[config.mk]
export PLATFORM = ihp-sg13g2
export DESIGN_NAME = i2c_slave_ctrl
export DESIGN_NICKNAME = d
export VERILOG_FILES = /design/src/rtl/i2c_slave_pkg.sv /design/src/rtl/i2c_line_sync.sv /design/src/rtl/i2c_slave_ctrl.sv
export SDC_FILE = /design/constraint.sdc
export NUM_CORES = 1
export LEC_CHECK = 0
export ABC_CLOCK_PERIOD_IN_PS = 1430
export CELL_PAD_IN_SITES_DETAIL_PLACEMENT = 0
export CELL_PAD_IN_SITES_GLOBAL_PLACEMENT = 1
export CORE_MARGIN = 18
export CORE_UTILIZATION = 44
export DETAILED_ROUTE_END_ITERATION = 16
export DONT_BUFFER_PORTS = 1
export PLACE_DENSITY = 0.72
export SYNTH_ARGS = -nofsm -noshare
export SYNTH_HDL_FRONTEND = slang
export SYNTH_SLANG_ARGS = --single-unit
[constraint.sdc]
create_clock -name clk -period 1.43 [get_ports clk]
set_input_delay 0.286 -clock clk [delete_from_list [all_inputs] [get_ports clk]]
set_output_delay 0.286 -clock clk [all_outputs]
set_load 0.1 [all_outputs]
[src/rtl/i2c_slave_pkg.sv]
// Shared types and constants for the I2C slave controller.
package i2c_slave_pkg;

  localparam int I2C_ADDR_W = 7;
  localparam int I2C_DATA_W = 8;

  localparam logic I2C_RW_WRITE = 1'b0;
  localparam logic I2C_RW_READ  = 1'b1;

  typedef enum logic [3:0] {
    I2C_IDLE      = 4'd0,
    I2C_ADDR      = 4'd1,
    I2C_ADDR_ACK  = 4'd2,
    I2C_PTR       = 4'd3,
    I2C_PTR_ACK   = 4'd4,
    I2C_WDATA     = 4'd5,
    I2C_WDATA_ACK = 4'd6,
    I2C_RDATA     = 4'd7,
    I2C_RDATA_ACK = 4'd8
  } i2c_state_t;

  // 2-of-3 majority vote used by the optional glitch filter.
  function automatic logic maj3(input logic [2:0] s);
    return (s[0] & s[1]) | (s[0] & s[2]) | (s[1] & s[2]);
  endfunction

endpackage

[src/rtl/i2c_line_sync.sv]
// SCL/SDA synchronizer, optional 3-sample majority glitch filter and
// bus-event pulse generation (SCL rise/fall, START, STOP).
// Optional feature macro: I2C_SLAVE_GLITCH_FILTER_EN.
module i2c_line_sync
  import i2c_slave_pkg::*;
#(
  parameter int SYNC_STAGES = 2
) (
  input  logic clk,
  input  logic rst_n,
  input  logic scl_i,
  input  logic sda_i,
  output logic sda,
  output logic scl_rise,
  output logic scl_fall,
  output logic start_det,
  output logic stop_det
);

  logic [SYNC_STAGES-1:0] scl_sync_q;
  logic [SYNC_STAGES-1:0] sda_sync_q;
  logic                   scl_lvl;
  logic                   sda_lvl;
  logic                   scl_d_q;
  logic                   sda_d_q;

  // Metastability synchronizer chains for both bus lines.
  // NOTE: these flops reset to 1 (idle bus level) so leaving reset on a quiet
  // bus never looks like an SDA/SCL edge, START or STOP.
  always_ff @(posedge clk or negedge rst_n) begin
    if (!rst_n) begin
      scl_sync_q <= '1;
      sda_sync_q <= '1;
    end else begin
      scl_sync_q <= {scl_sync_q[SYNC_STAGES-2:0], scl_i};
      sda_sync_q <= {sda_sync_q[SYNC_STAGES-2:0], sda_i};
    end
  end

`ifdef I2C_SLAVE_GLITCH_FILTER_EN
  logic [2:0] scl_hist_q;
  logic [2:0] sda_hist_q;
  logic       scl_filt_q;
  logic       sda_filt_q;

  // Three-sample history plus registered majority: single-clock pulses vanish.
  always_ff @(posedge clk or negedge rst_n) begin
    if (!rst_n) begin
      scl_hist_q <= '1;
      sda_hist_q <= '1;
      scl_filt_q <= 1'b1;
      sda_filt_q <= 1'b1;
    end else begin
      scl_hist_q <= {scl_hist_q[1:0], scl_sync_q[SYNC_STAGES-1]};
      sda_hist_q <= {sda_hist_q[1:0], sda_sync_q[SYNC_STAGES-1]};
      scl_filt_q <= maj3(scl_hist_q);
      sda_filt_q <= maj3(sda_hist_q);
    end
  end

  assign scl_lvl = scl_filt_q;
  assign sda_lvl = sda_filt_q;
`else
  assign scl_lvl = scl_sync_q[SYNC_STAGES-1];
  assign sda_lvl = sda_sync_q[SYNC_STAGES-1];
`endif

  // Previous-level registers used for edge detection.
  always_ff @(posedge clk or negedge rst_n) begin
    if (!rst_n) begin
      scl_d_q <= 1'b1;
      sda_d_q <= 1'b1;
    end else begin
      scl_d_q <= scl_lvl;
      sda_d_q <= sda_lvl;
    end
  end

  assign sda       = sda_lvl;
  assign scl_rise  =  scl_lvl & ~scl_d_q;
  assign scl_fall  = ~scl_lvl &  scl_d_q;
  // SCL must be high in both samples so a START/STOP never coincides with an SCL edge.
  assign start_det =  scl_lvl &  scl_d_q & ~sda_lvl &  sda_d_q;
  assign stop_det  =  scl_lvl &  scl_d_q &  sda_lvl & ~sda_d_q;

endmodule

[src/rtl/i2c_slave_ctrl.sv]
// I2C slave controller: address match, register-pointer write, data writes
// and auto-incrementing reads with a one-cycle strobe register-file interface.
// Optional feature macro (handled in i2c_line_sync): I2C_SLAVE_GLITCH_FILTER_EN.
module i2c_slave_ctrl
  import i2c_slave_pkg::*;
#(
  parameter logic [I2C_ADDR_W-1:0] SLAVE_ADDR  = 7'h29,
  parameter int                    SYNC_STAGES = 2
) (
  input  logic                  clk,
  input  logic                  rst_n,
  input  logic                  scl_i,
  input  logic                  sda_i,
  output logic                  sda_oe,
  output logic [I2C_DATA_W-1:0] reg_addr,
  output logic [I2C_DATA_W-1:0] reg_wdata,
  output logic                  reg_wr,
  output logic                  reg_rd,
  input  logic [I2C_DATA_W-1:0] reg_rdata,
  output logic                  busy
);

  localparam logic [3:0] ST_IDLE      = I2C_IDLE;
  localparam logic [3:0] ST_ADDR      = I2C_ADDR;
  localparam logic [3:0] ST_ADDR_ACK  = I2C_ADDR_ACK;
  localparam logic [3:0] ST_PTR       = I2C_PTR;
  localparam logic [3:0] ST_PTR_ACK   = I2C_PTR_ACK;
  localparam logic [3:0] ST_WDATA     = I2C_WDATA;
  localparam logic [3:0] ST_WDATA_ACK = I2C_WDATA_ACK;
  localparam logic [3:0] ST_RDATA     = I2C_RDATA;
  localparam logic [3:0] ST_RDATA_ACK = I2C_RDATA_ACK;

  logic                  sda_lvl;
  logic                  scl_rise;
  logic                  scl_fall;
  logic                  start_det;
  logic                  stop_det;

  logic [3:0]            state_q;
  logic [2:0]            bit_cnt_q;
  logic                  byte_done_q;
  logic [I2C_DATA_W-1:0] shift_q;
  logic                  rw_q;
  logic                  mack_q;
  logic                  sda_oe_q;
  logic [I2C_DATA_W-1:0] reg_addr_q;
  logic [I2C_DATA_W-1:0] reg_wdata_q;
  logic                  reg_wr_q;
  logic                  busy_q;
  logic                  rd_load;
  logic [I2C_DATA_W-1:0] rx_byte;

  i2c_line_sync #(
    .SYNC_STAGES (SYNC_STAGES)
  ) u_line_sync (
    .clk       (clk),
    .rst_n     (rst_n),
    .scl_i     (scl_i),
    .sda_i     (sda_i),
    .sda       (sda_lvl),
    .scl_rise  (scl_rise),
    .scl_fall  (scl_fall),
    .start_det (start_det),
    .stop_det  (stop_det)
  );

  assign rx_byte = {shift_q[I2C_DATA_W-2:0], sda_lvl};

  // Read strobe: fires on the SCL fall that ends ADDR_ACK (read) or an ACKed read byte.
  // NOTE: every variable driven here gets a default first, so no latch is inferred.
  always_comb begin
    rd_load = 1'b0;
    if (scl_fall) begin
      if (state_q == ST_ADDR_ACK && rw_q == I2C_RW_READ) rd_load = 1'b1;
      if (state_q == ST_RDATA_ACK && mack_q)             rd_load = 1'b1;
    end
  end

  // Protocol FSM, shift register, register pointer and strobes.
  // NOTE: all state here uses non-blocking assignments so every flop sees
  // pre-edge values regardless of statement order.
  always_ff @(posedge clk or negedge rst_n) begin
    if (!rst_n) begin
      state_q     <= ST_IDLE;
      bit_cnt_q   <= '0;
      byte_done_q <= 1'b0;
      shift_q     <= '0;
      rw_q        <= I2C_RW_WRITE;
      mack_q      <= 1'b0;
      sda_oe_q    <= 1'b0;
      reg_addr_q  <= '0;
      reg_wdata_q <= '0;
      reg_wr_q    <= 1'b0;
      busy_q      <= 1'b0;
    end else begin
      reg_wr_q <= 1'b0;
      if (stop_det) begin
        state_q     <= ST_IDLE;
        sda_oe_q    <= 1'b0;
        busy_q      <= 1'b0;
        byte_done_q <= 1'b0;
      end else if (start_det) begin
        state_q     <= ST_ADDR;
        bit_cnt_q   <= '0;
        byte_done_q <= 1'b0;
        sda_oe_q    <= 1'b0;
      end else begin
        case (state_q)
          ST_ADDR, ST_PTR, ST_WDATA: begin
            if (scl_rise && !byte_done_q) begin
              shift_q   <= rx_byte;
              bit_cnt_q <= bit_cnt_q + 3'd1;
              if (bit_cnt_q == 3'd7) begin
                byte_done_q <= 1'b1;
                if (state_q == ST_ADDR) begin
                  if (rx_byte[I2C_DATA_W-1:1] == SLAVE_ADDR) begin
                    rw_q   <= rx_byte[0];
                    busy_q <= 1'b1;
                  end else begin
                    // Not our address: go deaf until the next START.
                    state_q     <= ST_IDLE;
                    byte_done_q <= 1'b0;
                    busy_q      <= 1'b0;
                  end
                end else if (state_q == ST_PTR) begin
                  reg_addr_q <= rx_byte;
                end else begin
                  reg_wdata_q <= rx_byte;
                  reg_wr_q    <= 1'b1;
                end
              end
            end else if (scl_fall && byte_done_q) begin
              // Byte complete and SCL now low: drive ACK for the ninth clock.
              byte_done_q <= 1'b0;
              sda_oe_q    <= 1'b1;
              state_q     <= (state_q == ST_ADDR) ? ST_ADDR_ACK :
                             (state_q == ST_PTR)  ? ST_PTR_ACK  : ST_WDATA_ACK;
            end
          end

          ST_ADDR_ACK: begin
            if (scl_fall) begin
              bit_cnt_q <= '0;
              if (rd_load) begin
                shift_q  <= reg_rdata;
                sda_oe_q <= ~reg_rdata[I2C_DATA_W-1];
                state_q  <= ST_RDATA;
              end else begin
                sda_oe_q <= 1'b0;
                state_q  <= ST_PTR;
              end
            end
          end

          ST_PTR_ACK: begin
            if (scl_fall) begin
              bit_cnt_q <= '0;
              sda_oe_q  <= 1'b0;
              state_q   <= ST_WDATA;
            end
          end

          ST_WDATA_ACK: begin
            if (scl_fall) begin
              bit_cnt_q  <= '0;
              sda_oe_q   <= 1'b0;
              reg_addr_q <= reg_addr_q + 8'd1;
              state_q    <= ST_WDATA;
            end
          end

          ST_RDATA: begin
            if (scl_rise) begin
              bit_cnt_q <= bit_cnt_q + 3'd1;
              if (bit_cnt_q == 3'd7) byte_done_q <= 1'b1;
            end else if (scl_fall) begin
              if (byte_done_q) begin
                // Release SDA so the master can drive its ACK/NACK.
                byte_done_q <= 1'b0;
                sda_oe_q    <= 1'b0;
                state_q     <= ST_RDATA_ACK;
              end else begin
                shift_q  <= {shift_q[I2C_DATA_W-2:0], 1'b0};
                sda_oe_q <= ~shift_q[I2C_DATA_W-2];
              end
            end
          end

          ST_RDATA_ACK: begin
            if (scl_rise) begin
              mack_q <= ~sda_lvl;
              // Advance the pointer before the next read strobe on the following fall.
              if (!sda_lvl) reg_addr_q <= reg_addr_q + 8'd1;
            end else if (scl_fall) begin
              bit_cnt_q <= '0;
              if (rd_load) begin
                shift_q  <= reg_rdata;
                sda_oe_q <= ~reg_rdata[I2C_DATA_W-1];
                state_q  <= ST_RDATA;
              end else begin
                sda_oe_q <= 1'b0;
                busy_q   <= 1'b0;
                state_q  <= ST_IDLE;
              end
            end
          end

          default: ;
        endcase
      end
    end
  end

  assign sda_oe    = sda_oe_q;
  assign reg_addr  = reg_addr_q;
  assign reg_wdata = reg_wdata_q;
  assign reg_wr    = reg_wr_q;
  assign reg_rd    = rd_load;
  assign busy      = busy_q;

endmodule
==> results of run 1 <==
-- cell type report --
type	count	area (um2)	share of cell area, %
clock buffers	9	131	2.58
repair buffers	53	437	8.64
flip-flops and latches	42	2070	40.8
clock inverters	6	32.7	0.645
inverters	17	94.3	1.86
multi-input cells	211	2300	45.4
-- power groups by stage --
| stage | registers, W | logic (W) | clock network (W) |
|---|---|---|---|
| 6_report | 0.00221 | 0.00168 | 0.000529 |
| 5_1_grt | 0.00224 | 0.00182 | 0.000601 |
| 4_1_cts | 0.00220 | 0.00164 | 0.000543 |
| 3_5_place_dp | 0.00222 | 0.00160 | 0 |
| 3_3_place_gp | 0.00222 | 0.00162 | 0 |
| 2_1_floorplan | 0.00245 | 0.00103 | 0 |
-- cell usage in the layout, fill, tap and decap left out, types with 10 or more instances in the layout --
cell | netlist | layout
dfrbpq_1 | 42 | 37
nand3_1 | 13 | 13
inv_1 | 16 | 22
nand2_1 | 22 | 20
buf_4 | 6 | 12
mux2_1 | 29 | 29
o21ai_1 | 27 | 27
a22oi_1 | 13 | 13
a21oi_1 | 16 | 16
nor3_1 | 10 | 10
buf_1 | 3 | 41
nand2b_1 | 11 | 11
nor2_1 | 14 | 13
-- cell families (layout without fill, tap and decap cells) --
kind of cell | Yosys count | count (layout) | synth area share, %
AND/OR/NAND/NOR | 115 | 115 | 22.7
AO/OA/AOI/OAI | 65 | 65 | 14.1
flip-flops | 42 | 42 | 44.3
buffers and inverters | 31 | 85 | 6.92
multiplexers | 29 | 29 | 11.3
XOR/XNOR | 2 | 2 | 0.625
-- stage by stage --
| step | cells | area [um2] |
|---|---|---|
| 2_1_floorplan | 284 | 4640 |
| 3_3_place_gp | 319 | 4800 |
| 3_5_place_dp | 319 | 4800 |
| 4_1_cts | 336 | 4990 |
| 5_1_grt | 338 | 5060 |
| 6_report | 338 | 5060 |
-- sequential cells by signal (all words and copies together) (netlist names) --
signal,flops
state_q,4
u_line_sync.scl_d_q,1
u_line_sync.scl_sync_q,2
bit_cnt_q,3
byte_done_q,1
reg_addr,8
reg_wdata,8
u_line_sync.sda_d_q,1
reg_wr,1
busy,1
rw_q,1
u_line_sync.sda_sync_q,2
mack_q,1
shift_q,7
sda_oe,1
-- worst max path at each step --
stage	slack (ns)	startpoint	end	depth (start not counted)
floorplan	0.06	state_q[0]$_DFFE_PN0P_	shift_q[1]$_DFFE_PN0P_	8
global placement	-0.01	shift_q[3]$_DFFE_PN0P_	state_q[0]$_DFFE_PN0P_	6
detailed placement	0.02	state_q[2]$_DFFE_PN0P_	state_q[2]$_DFFE_PN0P_	7
CTS	0.007	state_q[2]$_DFFE_PN0P_	reg_rd	5
global route	0.006	u_line_sync.scl_d_q$_DFF_PN1_	rw_q$_DFFE_PN0P_	7
finish	0.06	state_q[1]$_DFFE_PN0P_	reg_rd	5
-- critical path, delay by kind of cell, from the launching register on --
family          cells  cell delay [ns]
flops               1             0.23
buf+inv             2             0.19
compound gates      1             0.09
simple gates        2             0.33
-- routing by layer --
metal	vias to the layer above	routed length (um)
Metal1	1136	-
Metal2	1035	4630
Metal3	59	4210
Metal4	4	416
Metal5	-	28
-- repair_timing --
action / CTS / global route
endpoints found under the setup margin: 3 / 26
pin swaps: 1 / 0
endpoints found under the hold margin: 0 / 0
setup buffers: 2 / 2
resized for setup: 3 / 13
cloned: 0 / 0
==> run summary, run 1 <==
Logic gate share of total power: 38.0%
Gr busiest metal: Metal2
Switching Fraction: 33.3%
CP max FO: 6
Antenna violations before repair: 0
Slew Viols, Final: 0
Hold endpoint: u_line_sync.sda_sync_q[0]$_DFF_PN1_
DP Worst Slack: 0.0195 ns
WP data arrival: 1.09 ns
Clock buffer depth: 2
Unrepaired setup endpoints after global routing: false
Full die area: 19200 um2
Worst path slowest cell: dfrbpq_2
Clock latency on the worst-skew pair: 0.23 ns
Initial Util: 46.2%
Top cells by count, synth: dfrbpq_1, mux2_1, o21ai_1
GRT Overall Usage: 6.94%
Setup TNS: 0 ns
Seq/Total Area, Yosys: 44.3%
Cts bufs inserted: 9
Util after Layout: 50.4%
Reg-to-Reg End: state_q[0]$_DFFE_PN0P_
Total power: 0.00442 W
Register share of total power: 50.0%
Internal: 0.00295 W
Fraction of layout cells with a size suffix above 1: 13.3%
Clk pwr share: 12.0%
P&R area growth vs syn: 9.03%
Vias per cell: 6.61
I/O Buffers: 0
WS Path Type: flop to primary output
GRT overflow: 0
Vias: 2234
Yosys warning count: 1
Fin Hold WS: 0.100 ns
Row Count: 26
Synth top area share: 44.3%
PD cells: 873 nW/um2
Critical-path cell list: nor2b_2 > a22oi_1 > or2_2 > inv_2 > buf_8
Startpoint class of the critical path: flop
Core Box Area: 10000 um2
FF-to-FF Start: state_q[0]$_DFFE_PN0P_
H-tree level count: 3
I/O pin cnt: 32
Max IR drop VDD: 5.80 mV
Count of cell types in the netlist: 35
Wire per inst: 27.5 um
Crit-path max cell delay: 0.23 ns
Relative slew slack: 81.9%
Fillers: 591
Tap cell count: 0
Hold Path Origin: sda_i
Metal3 usage: 11.3%
Sw Pwr: 0.00147 W
Cell count after synthesis: 284
Largest net degree at the start of global routing: 43
Drt drc: 0
Register bit total from synthesis: 42
Post-layout nets: 346
R2r setup slk: 0.10 ns
Final Wtd Congestion: 0.526
CTS tree: done
F_max: 0.728 GHz
Leakage: 334 nW
Worst Skew: 0.00513 ns
Max-cap violations: 0
Clk slew on worst S/H paths: 0.05 ns
Final setup viols: 0
CP Capture Type: primary output
Routed Antenna Nets: 0
CTS sink cnt: 42
Metal2 Usage GRT: 16.9%
FF-to-FF path depth: 8
Pins over their fanout limit: 0
Routed WL: 9290 um
Final Hold Fails: 0
# diodes: 0
Setup WS post-layout: 0.0567 ns
Worst hold path class: primary input to flop
Outcome: complete, no violations
Largest area contributor in the netlist: dfrbpq_1
Vias in the first global route: 2296
Synthesized area: 4640 um2
Minimum clock period: 1.37 ns
Final Cycle Share: 96.0%
CTS root buf: buf_4
Die width: 139 um
DR iter-0 viols: 189
First-pass GRT wire length: 14900 um
Avg Synthesized Cell Area: 16.3 um2
Main synth FF type: dfrbpq_1
Cts hold-fix bufs: 0
Mapped Nets: 296
Slew @ Worst Pin: 0.453 ns
DPL Wire Length: 6910 um
Top post-synthesis cells by area: dfrbpq_1, mux2_1, o21ai_1
CP required: 1.14 ns
Metal4 Use GR: 0.195%
Die height: 139 um
Most numerous cell in the Yosys netlist: dfrbpq_1
WHS Path Cells: 1
Drt pass-1 iters: 4
Note: power is estimated with default switching activity, not from simulation.
==> inputs of run 2 (changes only) <==
Settings changed: RECOVER_POWER set to 50.
==> run summary, run 2 (synthesized netlist as in run 1, its figures left out) <==
Minimum clock period: 1.36 ns
P&R area growth vs syn: 8.95%
Internal: 0.00295 W
CTS tree: done
Setup TNS: 0 ns
FF-to-FF path depth: 8
Sw Pwr: 0.00147 W
Drt drc: 0
Crit-path max cell delay: 0.23 ns
Cts hold-fix bufs: 0
CTS root buf: buf_4
Leakage: 335 nW
Critical-path cell list: nor2b_2 > a22oi_1 > or2_2 > inv_2 > buf_8
Worst setup path start: state_q[1]$_DFFE_PN0P_
Antenna violations before repair: 0
Die width: 139 um
Tap cell count: 0
PD cells: 873 nW/um2
Clk pwr share: 12.0%
Drt pass-1 iters: 4
Slew Viols, Final: 0
Reg-to-Reg End: state_q[0]$_DFFE_PN0P_
# diodes: 0
Startpoint class of the critical path: flop
CP required: 1.14 ns
Family with the most delay on the worst path: simple AND/OR/NAND/NOR gates
Commonest non-fill, non-tap cell in the layout: buf_1
First-pass GRT wire length: 14900 um
Die height: 139 um
Worst Skew: 0.00463 ns
Worst path slowest cell: dfrbpq_2
GRT Overall Usage: 6.94%
Metal3 usage: 11.3%
Vias in the first global route: 2296
Gr busiest metal: Metal2
Metal4 Use GR: 0.195%
GRT overflow: 0
R2r setup slk: 0.09 ns
Final Cycle Share: 95.2%
I/O pin cnt: 32
Fraction of layout cells with a size suffix above 1: 12.7%
Final setup viols: 0
Vias per cell: 6.61
Fillers: 591
Final Hold Fails: 0
Hold Path Origin: sda_i
WS Path Type: flop to primary output
Vias: 2233
WP data arrival: 1.07 ns
Switching Fraction: 33.2%
Storage cell area: 2070 um2
Metal2 Usage GRT: 16.9%
Area occupied by multi-input gates: 2300 um2
DPL Wire Length: 6910 um
Relative slew slack: 81.9%
Final Wtd Congestion: 0.526
Row Count: 26
Logic gate share of total power: 38.0%
Unrepaired setup endpoints after global routing: false
Slew @ Worst Pin: 0.455 ns
Routed Antenna Nets: 0
Most frequent cells in the layout: buf_1, dfrbpq_1, mux2_1
CP Capture Type: primary output
Clock latency on the worst-skew pair: 0.23 ns
Max-cap violations: 0
Clk slew on worst S/H paths: 0.05 ns
Full die area: 19200 um2
Max IR drop VDD: 5.78 mV
Pins over their fanout limit: 0
Register share of total power: 50.1%
Clock buffer depth: 2
F_max: 0.735 GHz
Hold endpoint: u_line_sync.sda_sync_q[0]$_DFF_PN1_
CTS sink cnt: 42
Initial Util: 46.2%
Crit path buffers/inverters: 2
DR iter-0 viols: 187
Cts bufs inserted: 9
Worst hold path class: primary input to flop
H-tree level count: 3
CP max FO: 6
FF-to-FF Start: state_q[0]$_DFFE_PN0P_
Post-layout nets: 346
Total power: 0.00442 W
Routed WL: 9260 um
Wire per inst: 27.4 um
WHS Path Cells: 1
I/O Buffers: 0
Largest net degree at the start of global routing: 43
Outcome: complete, no violations
Core Box Area: 10000 um2
## run 2: cell types whose count changed in the layout (fill, tap and decap cells not counted)
cell	before	now
buf_1	41	43
buf_2	8	6
## run 2: cell type report
cell class	count	area share, %
clock buffer	9	2.58
timing repair buffer	53	8.57
sequential	42	40.9
clock inverter	6	0.646
multi-input combinational	211	45.5
inverter	17	1.87
## run 2: per-layer routing
metal / vias up / wire length, um
Metal4: 7 / 421
Metal1: 1136 / -
Metal2: 1024 / 4620
Metal5: - / 54
Metal3: 66 / 4170
## run 2: power groups by stage
stage	sequential, W	combinational, W	clock, W
floorplan	0.00245	0.00103	0
global placement	0.00222	0.00162	0
detailed placement	0.00222	0.00160	0
CTS	0.00220	0.00164	0.000543
global route	0.00224	0.00182	0.000601
finish	0.00221	0.00168	0.000528
## run 2: stage by stage
step / worst slack, ns / hold slack, ns / cell area [um2] / cells / util (%)
after floorplan: 0.0635 / 0.184 / 4640 / 284 / -
after global placement: -0.0103 / 0.188 / 4800 / 319 / 47.8
after detailed placement: 0.0195 / 0.189 / 4800 / 319 / 47.8
after CTS: 0.00724 / 0.0936 / 4990 / 336 / 49.7
after global routing: 0.00562 / 0.0781 / 5060 / 338 / 50.3
final: 0.0691 / 0.0997 / 5060 / 338 / 50.3
## run 2: worst max-delay path by stage
stage / endpoint / cells past startpoint / slack [ns]
finish: reg_rd / 5 / 0.07
global route: rw_q$_DFFE_PN0P_ / 7 / 0.006
CTS: reg_rd / 5 / 0.007
detailed placement: state_q[2]$_DFFE_PN0P_ / 7 / 0.02
global placement: state_q[0]$_DFFE_PN0P_ / 6 / -0.01
floorplan: shift_q[1]$_DFFE_PN0P_ / 8 / 0.06
## run 2: what timing repair did
action,CTS,global route
setup endpoints to repair,3,26
gates resized for setup,3,13
setup buffers,2,2
pin swaps,1,0
## run 2: worst register-to-register path, stage by stage, from the launching register on
cell      delay [ns]
dfrbpq_2        0.22
buf_1           0.12
buf_2           0.13
nand2b_1        0.10
or4_1           0.20
a22oi_1         0.10
o21ai_1         0.10
buf_2           0.11
mux2_1          0.14
==> inputs of run 3 (changes only) <==
Settings changed: ABC_CLOCK_PERIOD_IN_PS 1430 to 1500, SKIP_CTS_REPAIR_TIMING set to 1.
Clock period 1.43 ns to 1.5 ns, I/O delays scaled along.
==> run summary, run 3 (synthesized netlist as in run 1, its figures left out) <==
DPL Wire Length: 6800 um
Cts bufs inserted: 9
Slew Viols, Final: 0
I/O pin cnt: 32
Critical-path cell list: buf_1 > inv_1 > nand2_1 > or4_1 > buf_1 > mux2_1
GRT overflow: 0
Util after Layout: 49.4%
Setup TNS: 0 ns
H-tree level count: 3
Largest net degree at the start of global routing: 43
Commonest non-fill, non-tap cell in the layout: dfrbpq_1
I/O Buffers: 0
Routed WL: 9060 um
CP max FO: 8
Total power: 0.00415 W
Minimum clock period: 1.42 ns
Max-cap violations: 0
Antenna violations before repair: 0
PD cells: 837 nW/um2
CP Capture Type: flop
Routed Antenna Nets: 0
CTS root buf: buf_4
Startpoint class of the critical path: flop
Post-layout nets: 339
Final Cycle Share: 94.3%
Final Wtd Congestion: 0.510
Clock buffer depth: 2
Pins over their fanout limit: 0
Setup WS post-layout: 0.0849 ns
Worst Skew: 0.00954 ns
Drt pass-1 iters: 4
# diodes: 0
Family with the most delay on the worst path: buffers and inverters
Worst hold path class: primary input to flop
Leakage: 339 nW
WP data arrival: 1.52 ns
WS Path Type: flop to flop
Clock latency on the worst-skew pair: 0.23 ns
Vias: 2212
Clk slew on worst S/H paths: 0.05 ns
Drt drc: 0
Vias in the first global route: 2211
Most frequent cells in the layout: dfrbpq_1, buf_1, mux2_1
Unrepaired setup endpoints after global routing: true
Vias per cell: 6.68
DP Worst Slack: 0.114 ns
Worst setup path start: state_q[3]$_DFFE_PN0P_
Initial Util: 46.2%
Full die area: 19200 um2
Relative slew slack: 78.5%
Final Hold Fails: 0
Final setup viols: 0
Outcome: complete, no violations
CTS tree: done
R2r setup slk: 0.08 ns
Hold Path Origin: scl_i
DR iter-0 viols: 209
F_max: 0.707 GHz
Die height: 139 um
FF-to-FF Start: state_q[3]$_DFFE_PN0P_
Crit path buffers/inverters: 3
P&R area growth vs syn: 6.84%
Tap cell count: 0
Core Box Area: 10000 um2
Die width: 139 um
Max IR drop VDD: 6.01 mV
Slew @ Worst Pin: 0.539 ns
CP required: 1.60 ns
Wire per inst: 27.4 um
Crit-path max cell delay: 0.23 ns
Top cell by count, worst path: buf_1
Worst path slowest cell: dfrbpq_1
Row Count: 26
CTS sink cnt: 42
Fraction of layout cells with a size suffix above 1: 9.37%
First-pass GRT wire length: 14300 um
GRT Overall Usage: 6.73%
-- run 3: cell types whose count changed in the layout (fill, tap and decap cells not counted), sizes merged --
cell  before  now
buf       62   55
-- run 3: final timing paths --
| kind | endpoint | depth (start not counted) |
|---|---|---|
| max in group asynchronous | state_q[3]$_DFFE_PN0P_ | 0 |
| min reg2reg | u_line_sync.sda_sync_q[1]$_DFF_PN1_ | 0 |
| min in group asynchronous | u_line_sync.sda_sync_q[1]$_DFF_PN1_ | 0 |
| max reg2reg | reg_wdata[2]$_DFFE_PN0P_ | 6 |
| max | reg_wdata[2]$_DFFE_PN0P_ | 6 |
| min | u_line_sync.scl_sync_q[0]$_DFF_PN1_ | 1 |
-- run 3: through the flow --
stage,hold slack (ns),area [um2],cells
finish,0.121,4960,331
CTS,0.101,4910,329
detailed placement,0.186,4750,314
global route,0.0807,4960,331
global placement,0.191,4750,314
floorplan,0.184,4640,284
-- run 3: power breakdown --
part           internal, W  switching [W]  total [W]
clock network     0.000233       0.000275   0.000508
logic             0.000650       0.000939    0.00159
registers          0.00189       0.000165    0.00206
-- run 3: area by class of cell --
| class | instances | area (um2) |
|---|---|---|
| Fill cell | 596 | 5090 |
| Clock inverter | 6 | 32.7 |
| Timing Repair Buffer | 46 | 372 |
| Inverter | 17 | 96.2 |
| Clock buffer | 9 | 131 |
| Multi-Input combinational cell | 211 | 2270 |
| Sequential cell | 42 | 2060 |
-- run 3: worst reg2reg max path: cells and delay by family, from the launching register on --
family,cells,stage delay [ns]
AND/OR/NAND/NOR,2,0.44
flip-flops,1,0.23
multiplexers,1,0.16
buffers and inverters,3,0.47
-- run 3: per-layer routing --
| layer | up-vias | wire (um) | share of wire (%) | track usage (%) |
|---|---|---|---|---|
| Metal2 | 1031 | 4410 | 49 | 16.4 |
| Metal3 | 54 | 4240 | 47 | 11.1 |
| Metal4 | 4 | 370 | 4.1 | 0.146 |
| Metal1 | 1123 | - | - | - |
| Metal5 | - | 36 | 0.40 | 0 |
